$ cat config.mk
export PLATFORM = ihp-sg13g2
export DESIGN_NAME = atm_account_arbiter
export DESIGN_NICKNAME = d
export VERILOG_FILES = /design/src/rtl/atm_account_arbiter_pkg.sv /design/src/rtl/atm_account_arbiter_rr.sv /design/src/rtl/atm_account_arbiter.sv
export SDC_FILE = /design/constraint.sdc
export NUM_CORES = 1
export LEC_CHECK = 0
export BUFFER_PORTS_ARGS = -buffer_cell sg13g2_buf_2
export CAP_MARGIN = 20
export CELL_PAD_IN_SITES_DETAIL_PLACEMENT = 1
export CELL_PAD_IN_SITES_GLOBAL_PLACEMENT = 1
export CORE_ASPECT_RATIO = 0.5
export CORE_UTILIZATION = 40
export CTS_BUF_LIST = sg13g2_buf_16
export DETAILED_ROUTE_END_ITERATION = 7
export HOLD_SLACK_MARGIN = 0.1
export PLACE_DENSITY_LB_ADDON = 0.08
export REMOVE_ABC_BUFFERS = 1
export SYNTH_ARGS = -nofsm -noshare
export SYNTH_HDL_FRONTEND = slang
export SYNTH_SLANG_ARGS = --single-unit
$ cat constraint.sdc
create_clock -name clk -period 3.8 [get_ports clk]
set_clock_uncertainty 0.15 [all_clocks]
set_input_delay 0.76 -clock clk [delete_from_list [all_inputs] [get_ports clk]]
set_output_delay 0.76 -clock clk [all_outputs]
set_load 0.01 [all_outputs]
$ cat src/rtl/atm_account_arbiter_pkg.sv
// atm_pkg: opcodes, response status codes and FSM states shared by the ATM account arbiter.
package atm_pkg;
  typedef enum logic [1:0] {
    OP_QUERY    = 2'b00,
    OP_WITHDRAW = 2'b01,
    OP_DEPOSIT  = 2'b10,
    OP_ILLEGAL  = 2'b11
  } op_t;
  typedef enum logic [1:0] {
    ST_OK        = 2'b00,
    ST_INSUFF    = 2'b01,
    ST_OVF_LIMIT = 2'b10,
    ST_BAD       = 2'b11
  } status_t;
  typedef enum logic [1:0] {S_IDLE, S_EXEC, S_RESP} state_t;
endpackage

$ cat src/rtl/atm_account_arbiter_rr.sv
// rr_arbiter: combinational round-robin pick of the first request at or above i_ptr, with wrap.
module rr_arbiter #(
  parameter int N  = 4,
  parameter int IW = (N > 1) ? $clog2(N) : 1
) (
  input  logic [N-1:0]  i_req,
  input  logic [IW-1:0] i_ptr,
  output logic [N-1:0]  o_grant,
  output logic [IW-1:0] o_idx
);
  logic [IW-1:0] w_j;
  always_comb begin
    o_idx = '0;
    w_j = '0;
    for (int k = N - 1; k >= 0; k--) begin
      w_j = IW'((int'(i_ptr) + k) % N);
      o_idx = i_req[w_j] ? w_j : o_idx;
    end
    o_grant = (|i_req) ? (N'(1) << o_idx) : '0;
  end
endmodule

$ cat src/rtl/atm_account_arbiter.sv
// atm_account_arbiter: round-robin serialisation of terminal read-modify-write transactions on an
// owned account register file. Define ATM_DAILY_LIMIT_EN to add per-account daily withdrawal caps.
module atm_account_arbiter
  import atm_pkg::*;
#(
  parameter int NUM_TERM  = 4,
  parameter int NUM_ACCT  = 4,
  parameter int ACCT_W    = 2,
  parameter int BAL_W     = 21,
  parameter int INIT_BAL  = 10000,
  parameter int DAY_LIMIT = 5000,
  localparam int TW = (NUM_TERM > 1) ? $clog2(NUM_TERM) : 1
) (
  input  logic                       clk,
  input  logic                       reset,
  input  logic [NUM_TERM-1:0]        req_valid,
  input  logic [2*NUM_TERM-1:0]      req_op,
  input  logic [ACCT_W*NUM_TERM-1:0] req_acct,
  input  logic [BAL_W*NUM_TERM-1:0]  req_amount,
  output logic [NUM_TERM-1:0]        req_ready,
  output logic                       rsp_valid,
  output logic [TW-1:0]              rsp_term,
  output logic [1:0]                 rsp_status,
  output logic [BAL_W-1:0]           rsp_balance,
  output logic                       busy
`ifdef ATM_DAILY_LIMIT_EN
  ,
  input  logic                       day_clear
`endif
);
  state_t            r_state;
  logic [TW-1:0]     r_ptr, r_term;
  op_t               r_op;
  logic [ACCT_W-1:0] r_acct;
  logic [BAL_W-1:0]  r_amt;
  logic [BAL_W-1:0]  r_bal [NUM_ACCT];
  logic [NUM_TERM-1:0] w_grant;
  logic [TW-1:0]     w_idx;
  logic              w_acct_ok, w_we, w_over;
  logic [BAL_W-1:0]  w_bal, w_new;
  logic [BAL_W:0]    w_sum;
  status_t           w_stat;

  rr_arbiter #(.N(NUM_TERM), .IW(TW)) u_arb (
    .i_req  (req_valid),
    .i_ptr  (r_ptr),
    .o_grant(w_grant),
    .o_idx  (w_idx)
  );

  assign req_ready = (r_state == S_IDLE) ? w_grant : '0;
  assign busy      = r_state != S_IDLE;
  assign w_acct_ok = int'(r_acct) < NUM_ACCT;
  assign w_bal     = w_acct_ok ? r_bal[r_acct] : '0;
  assign w_sum     = {1'b0, w_bal} + {1'b0, r_amt};

`ifdef ATM_DAILY_LIMIT_EN
  logic [BAL_W-1:0] r_acc [NUM_ACCT];
  assign w_over = ({1'b0, r_acc[r_acct]} + {1'b0, r_amt}) > (BAL_W + 1)'(DAY_LIMIT);
  always_ff @(posedge clk or posedge reset)
    if (reset || day_clear)
      for (int a = 0; a < NUM_ACCT; a++) r_acc[a] <= '0;
    else if (r_state == S_EXEC && w_we && r_op == OP_WITHDRAW)
      r_acc[r_acct] <= r_acc[r_acct] + r_amt;
`else
  assign w_over = 1'b0;
`endif

  // Insufficient funds outranks the daily limit; no write unless the op completes OK.
  always_comb begin
    w_new = w_bal;
    w_stat = ST_OK;
    if (!w_acct_ok || r_op == OP_ILLEGAL)
      w_stat = ST_BAD;
    else if (r_op == OP_WITHDRAW) begin
      w_stat = (r_amt > w_bal) ? ST_INSUFF : w_over ? ST_OVF_LIMIT : ST_OK;
      w_new = w_bal - r_amt;
    end else if (r_op == OP_DEPOSIT) begin
      w_stat = w_sum[BAL_W] ? ST_OVF_LIMIT : ST_OK;
      w_new = w_sum[BAL_W-1:0];
    end
  end
  assign w_we = (w_stat == ST_OK) && (r_op != OP_QUERY);

  always_ff @(posedge clk or posedge reset)
    if (reset)
      for (int a = 0; a < NUM_ACCT; a++) r_bal[a] <= BAL_W'(INIT_BAL);
    else if (r_state == S_EXEC && w_we)
      r_bal[r_acct] <= w_new;

  always_ff @(posedge clk or posedge reset) begin
    if (reset) begin
      r_state     <= S_IDLE;
      r_ptr       <= '0;
      r_term      <= '0;
      r_op        <= OP_QUERY;
      r_acct      <= '0;
      r_amt       <= '0;
      rsp_valid   <= 1'b0;
      rsp_term    <= '0;
      rsp_status  <= '0;
      rsp_balance <= '0;
    end else begin
      rsp_valid <= 1'b0;
      case (r_state)
        S_IDLE: if (|req_valid) begin
          r_term  <= w_idx;
          r_op    <= op_t'(req_op[2*w_idx +: 2]);
          r_acct  <= req_acct[ACCT_W*w_idx +: ACCT_W];
          r_amt   <= req_amount[BAL_W*w_idx +: BAL_W];
          r_state <= S_EXEC;
        end
        S_EXEC: begin
          rsp_valid   <= 1'b1;
          rsp_term    <= r_term;
          rsp_status  <= w_stat;
          rsp_balance <= w_we ? w_new : w_bal;
          r_state     <= S_RESP;
        end
        default: begin
          r_ptr   <= (r_term == TW'(NUM_TERM - 1)) ? '0 : r_term + 1'b1;
          r_state <= S_IDLE;
        end
      endcase
    end
  end
endmodule

# [After elaboration in Yosys (flattened, before gate mapping)]
# Index checks and enable logic that the tools add are counted.
[totals] in_bits=106 register_bits=141 out_inout_bits=31
[op_classes] n_lt_le_gt_ge=7 mux=33 n_bitwise=1 shifts=4 n_eq_ne=6 n_addsub=6 n_reduce_logical=10 mul=1
[ops] cell="$mux 21" count=7
[ops] cell="$bwmux 84" count=1
[ops] cell="$shiftx 84x8->21" count=1
[ops] cell="$bmux 21 s2" count=1
[ops] cell="$demux 21 s2" count=1
[ops] cell="$add 21x21->22" count=1
[ops] cell="$gt 21x21->1" count=1
[ops] cell="$sub 21x21->21" count=1
[ops] cell="$mux 2" count=10
[ops] cell="$shiftx 8x4->2" count=2
[ops] cell="$lt 2x3->1 const B" count=4
[ops] cell="$bmux 1 s2" count=4
[ops] cell="$mux 4" count=2
[ops] cell="$mul 5x2->7 const A" count=1
[ops] cell="$eq 2x2->1 const B" count=3
[ops] cell="$mux 1" count=6
[ops] cell="$add 2x1->2 const B" count=2
[ops] cell="$add 2x2->2 const B" count=2
[ops] cell="$eq 2x1->1 const B" count=2
[ops] cell="$logic_not 2->1" count=2
[ops] cell="$pmux 2 s2" count=1
[ops] cell="$reduce_bool 2->1" count=2
[ops] cell="$reduce_or 4->1" count=1
[ops] cell="$shl 1x2->4 const A" count=1
[ops] cell="7 further kinds" count=9

# [Longest topological paths before layout]
[logic_depth] depth_word=12 mapped_depth=21 mapped_depth_nobuf=13

# [Hierarchy]
# Synthesis repeated with hierarchy kept, for this count alone.
[unflattened] hier_cells=1038 area_unflattened_um2=16978.1
[modules_own_cells] mod="atm_account_arbiter" area_each_um2=16689.6 n_inst=1 seq_area_each_um2=6907.4 cells_each=1008
[modules_own_cells] mod="rr_arbiter" area_each_um2=288.5 n_inst=1 seq_area_each_um2=0.0 cells_each=30

# [Least setup slack after synthesis]
# Ideal clock, no wire load.
[synth_timing] path_kind="input to output" from="in req_valid[0]" to="out req_ready[0]" n_path_buf=2 arrival_ns=2.037 stages=8 setup_slack_ns=0.853 path_cell_list="and2_1 o21ai_1 a21o_1 o21ai_1 buf_1 buf_1 inv_1 nor4_1"
[synth_between] elab_chain_cells=9
[synth_rtl] element="start, declared" line_no="atm_account_arbiter.sv:16" source="input logic [NUM_TERM-1:0] req_valid,"
[synth_rtl] element="$bmux 1 s2" line_no="atm_account_arbiter_rr.sv:17" source="o_idx = i_req[w_j] ? w_j : o_idx;"
[synth_rtl] element="$mux 1 (not written as such)" line_no="atm_account_arbiter_rr.sv:17"
[synth_rtl] element="$mux 2 (4 in a row)" line_no="atm_account_arbiter_rr.sv:17"
[synth_rtl] element="$shl 1x2->4" line_no="atm_account_arbiter_rr.sv:19" source="o_grant = (|i_req) ? (N'(1) << o_idx) : '0;"
[synth_rtl] element="$mux 4 (*)" line_no="atm_account_arbiter_rr.sv:19"
[synth_rtl] element="$mux 4 (*)" line_no="atm_account_arbiter.sv:51" source="assign req_ready = (r_state == S_IDLE) ? w_grant : '0;"
[synth_rtl] element="end, declared" line_no="atm_account_arbiter.sv:20" source="output logic [NUM_TERM-1:0] req_ready,"
# Mark *: on every way between the ends. The rest lies on a longest branch, timed or not. The select of a mux whose other input is x is not followed.

# [Worst setup path in the final report]
[layout_timing] from="reg r_acct[0]" to="reg r_bal[63] in the netlist's numbering"
[layout_between] elab_chain_cells=12
[layout_rtl] element="start, declared" line_no="atm_account_arbiter.sv:34" source="logic [ACCT_W-1:0] r_acct;"
[layout_rtl] element="start signal, assigned" line_no="atm_account_arbiter.sv:109" source="r_acct <= req_acct[ACCT_W*w_idx +: ACCT_W];"
[layout_rtl] element="$not 2->3 (not written as such) (*)" line_no="atm_account_arbiter.sv:54, atm_account_arbiter.sv:89"
[layout_rtl] element="$bmux 21 s2" line_no="atm_account_arbiter.sv:54" source="assign w_bal = w_acct_ok ? r_bal[r_acct] : '0;"
[layout_rtl] element="$mux 21 (not written as such) (2 in a row)" line_no="atm_account_arbiter.sv:54"
[layout_rtl] element="$add 21x21->22" line_no="atm_account_arbiter.sv:55" source="assign w_sum = {1'b0, w_bal} + {1'b0, r_amt};"
[layout_rtl] element="$mux 2" line_no="atm_account_arbiter.sv:79" source="w_stat = w_sum[BAL_W] ? ST_OVF_LIMIT : ST_OK;"
[layout_rtl] element="$mux 2" line_no="atm_account_arbiter.sv:78" source="end else if (r_op == OP_DEPOSIT) begin"
[layout_rtl] element="$mux 2" line_no="atm_account_arbiter.sv:75" source="else if (r_op == OP_WITHDRAW) begin"
[layout_rtl] element="$mux 2" line_no="atm_account_arbiter.sv:73" source="if (!w_acct_ok || r_op == OP_ILLEGAL)"
[layout_rtl] element="$logic_not 2->1" line_no="atm_account_arbiter.sv:83" source="assign w_we = (w_stat == ST_OK) && (r_op != OP_QUERY);"
[layout_rtl] element="$logic_and 1x1->1" line_no="atm_account_arbiter.sv:83"
[layout_rtl] element="$logic_and 1x1->1" line_no="atm_account_arbiter.sv:88" source="else if (r_state == S_EXEC && w_we)"
[layout_rtl] element="end signal, assigned by index" line_no="atm_account_arbiter.sv:89" source="r_bal[r_acct] <= w_new;"
[layout_rtl] element="end, declared" line_no="atm_account_arbiter.sv:36" source="logic [BAL_W-1:0] r_bal [NUM_ACCT];"
# Marks and branches as above.
# A chain may end at the register's enable or synchronous reset.

==> run metrics <==
CTS resizes 0; Startpoint Class flip-flop; post-layout net count 1,272; Die W 327.1 µm; final setup margin 0.3482 ns; vias in the first global route 8,459; total congestion overflow 0; DR iter-0 viols 312; pre-CTS WS 0.3502 ns; antenna cells 0; Metal3 routed WL 17.97 mm; crit path launch r_acct[0]; first-pass GRT wire length 62.32 mm; Main synth FF type dfrbpq_1; highest-count cells in the layout ignoring fill and taps 147 x buf_2, 141 x dfrbpq_1, 113 x mux2_1; Synth area leaders dfrbpq_1 40%, mux2_1 12%, mux4_1 10%; starting density of the core 40.77%; Die Footprint 0.05921 mm²; WL final 40.46 mm; max-fanout violation count 1; Critical Path AT 3.47 ns; routability cong. 0.5017; GRT Metal2 Usage 22.06%; drt pass-1 iters 4; HP Start rsp_balance[17]; clock sinks 141; maximum clock rate 289.7 MHz; Req. time, crit path 3.81 ns; average wire per standard cell 34.37 µm; post-synth top area cell dfrbpq_1; Post-Syn Instances 954; Slew Viols, Final 0; crit-path max FO 8; clk buf depth 3; Reg clk slew, reported paths 0.02 ns; Tmin final 3.452 ns; Hold WC Path Type reg -> reg; Cell variety after synth 40; post-route ant nets 0; Post-CTS Setup Bufs 0; # Taps 0; RSZ-0062 raised after global routing no; max-cap violations 0; synth warn 1; Metal3 Track Usage GR 14.70%; critical path class reg -> reg; Slew @ Worst Pin 0.4966 ns; violated checks fanout limit; outcome finished, violations left; synthesis-stage register bit count 141; gr busiest metal Metal2; top-area cell type share of the netlist area 40.49%; HPWL Detailed 32.05 mm; most common cell after layout, fill and taps aside buf_2; drt drc 0; Placed Cells 1,115; Core ar. 0.04185 mm²; non-filler cells, final 1,177; gr usage total 9.023%; htree depth 5; Skew-Pair Late Insertion Delay 0.29 ns; Row Count 38; Port Buffer Count 136; WL Metal4 427 µm; area delta synth->final 19.57%; Root Buffer buf_16; CP endpoint kind flip-flop; CTS tree built; mapped cell area 0.01706 mm²; share of cells above drive strength 1 18.35%; largest net degree at the start of global routing 17; Slew HR 80.19%; antenna violations before repair 0; Metal2 wire length 22.06 mm; number of fill cells in the layout 2,724; I/O Pins 137; Via density 6.505; post-synthesis sequential area ratio 40.49%; Vias 7,656; final setup violating endpoints 0; FF-to-FF Start r_acct[0]; CTS Hold Buffers Added 0; CTS Buf Count 49; Hold Violations, Final 0; Global Route Metal4 Usage 0.05052%; Avg Synthesized Cell Area 17.88 µm²; chip height 181.0 µm; fin crit share 90.84%
[sequential cells by signal, summed over array words and instances, names as in the netlist]
signal       count
r_acct           2
r_amt           21
r_bal           84
r_op             2
r_ptr            2
r_state          2
r_term           2
rsp_balance     21
rsp_status       2
rsp_term         2
rsp_valid        1
[synthesized netlist by cell type (all sizes together), types with 8 or more instances]
cell type and instances:
mux2 113, nand2 75, and2 16, nor2b 17, nor2 65, buf 91, a221oi 17, nor3 25
mux4 46, a21oi 61, xnor2 27, or2 12, nand2b 18, dfrbpq 141, nand3 20, o21ai 86
inv 44, nor4 8, a22oi 27, a21o 19
[cells by family after synthesis]
| group | after synthesis | synth area share (%) |
|---|---|---|
| AOI/OAI and AO/OA | 210 | 12.53 |
| and+or+nand+nor | 277 | 14.26 |
| muxes | 159 | 22.29 |
| buffers and inverters | 135 | 7.700 |
| xor gates and xnor gates | 32 | 2.723 |
| DFF | 141 | 40.49 |
[per-stage QoR]
step / area (µm²) / utilization [%] / TNS, ns / hold WS [ns]
3_5_place_dp: 18110 / 43.26 / 0 / 0.1267
3_3_place_gp: 18110 / 43.26 / 0 / 0.1218
2_1_floorplan: 15990 / - / -28.74 / 0.1372
6_report: 20400 / 48.74 / 0 / 0.1274
5_1_grt: 20400 / 48.74 / 0 / 0.1453
4_1_cts: 20400 / 48.74 / 0 / 0.1327
[cell type report]
type,count,area [µm²],area share [%]
Multi-Input combinational cell,678,8840,43.33
Sequential cell,141,6907,33.86
Clock buffer,49,2223,10.90
Timing Repair Buffer,252,2117,10.38
Inverter,44,241.3,1.183
Clock inverter,13,70.76,0.3469
[worst max-delay path, stage by stage, from the launching register on]
cell and delay [ns]:
dfrbpq_1 0.37, buf_2 0.30, mux4_1 0.37, nand2_1 0.09, nor2b_1 0.11, nand3_1 0.14, buf_1 0.15, nor4_2 0.19
or4_1 0.17, a21oi_2 0.04, nor4_1 0.18, nor4_2 0.10, nand2b_2 0.17, nor3_2 0.35, buf_4 0.25, mux2_1 0.18
[final timing paths]
path	endpoint	slack [ns]	depth (start not counted)
worst max register to register	r_bal[63]	0.35	15
worst min register to register	rsp_balance[17]	0.13	2
min in group asynchronous	r_bal[42]	0.71	2
worst max-delay path	r_bal[63]	0.35	15
worst min-delay path	rsp_balance[17]	0.13	2
max in group asynchronous	r_amt[12]	2.00	5
[metal layers]
layer | part of all wire (%) | vias to the layer above
Metal1 | - | 4007
Metal5 | 0 | -
Metal2 | 55 | 3568
Metal3 | 44 | 81
Metal4 | 1.1 | 0
Power is not shown: default switching activity piles up to over one toggle a cycle in this logic, so the estimate is an artifact.
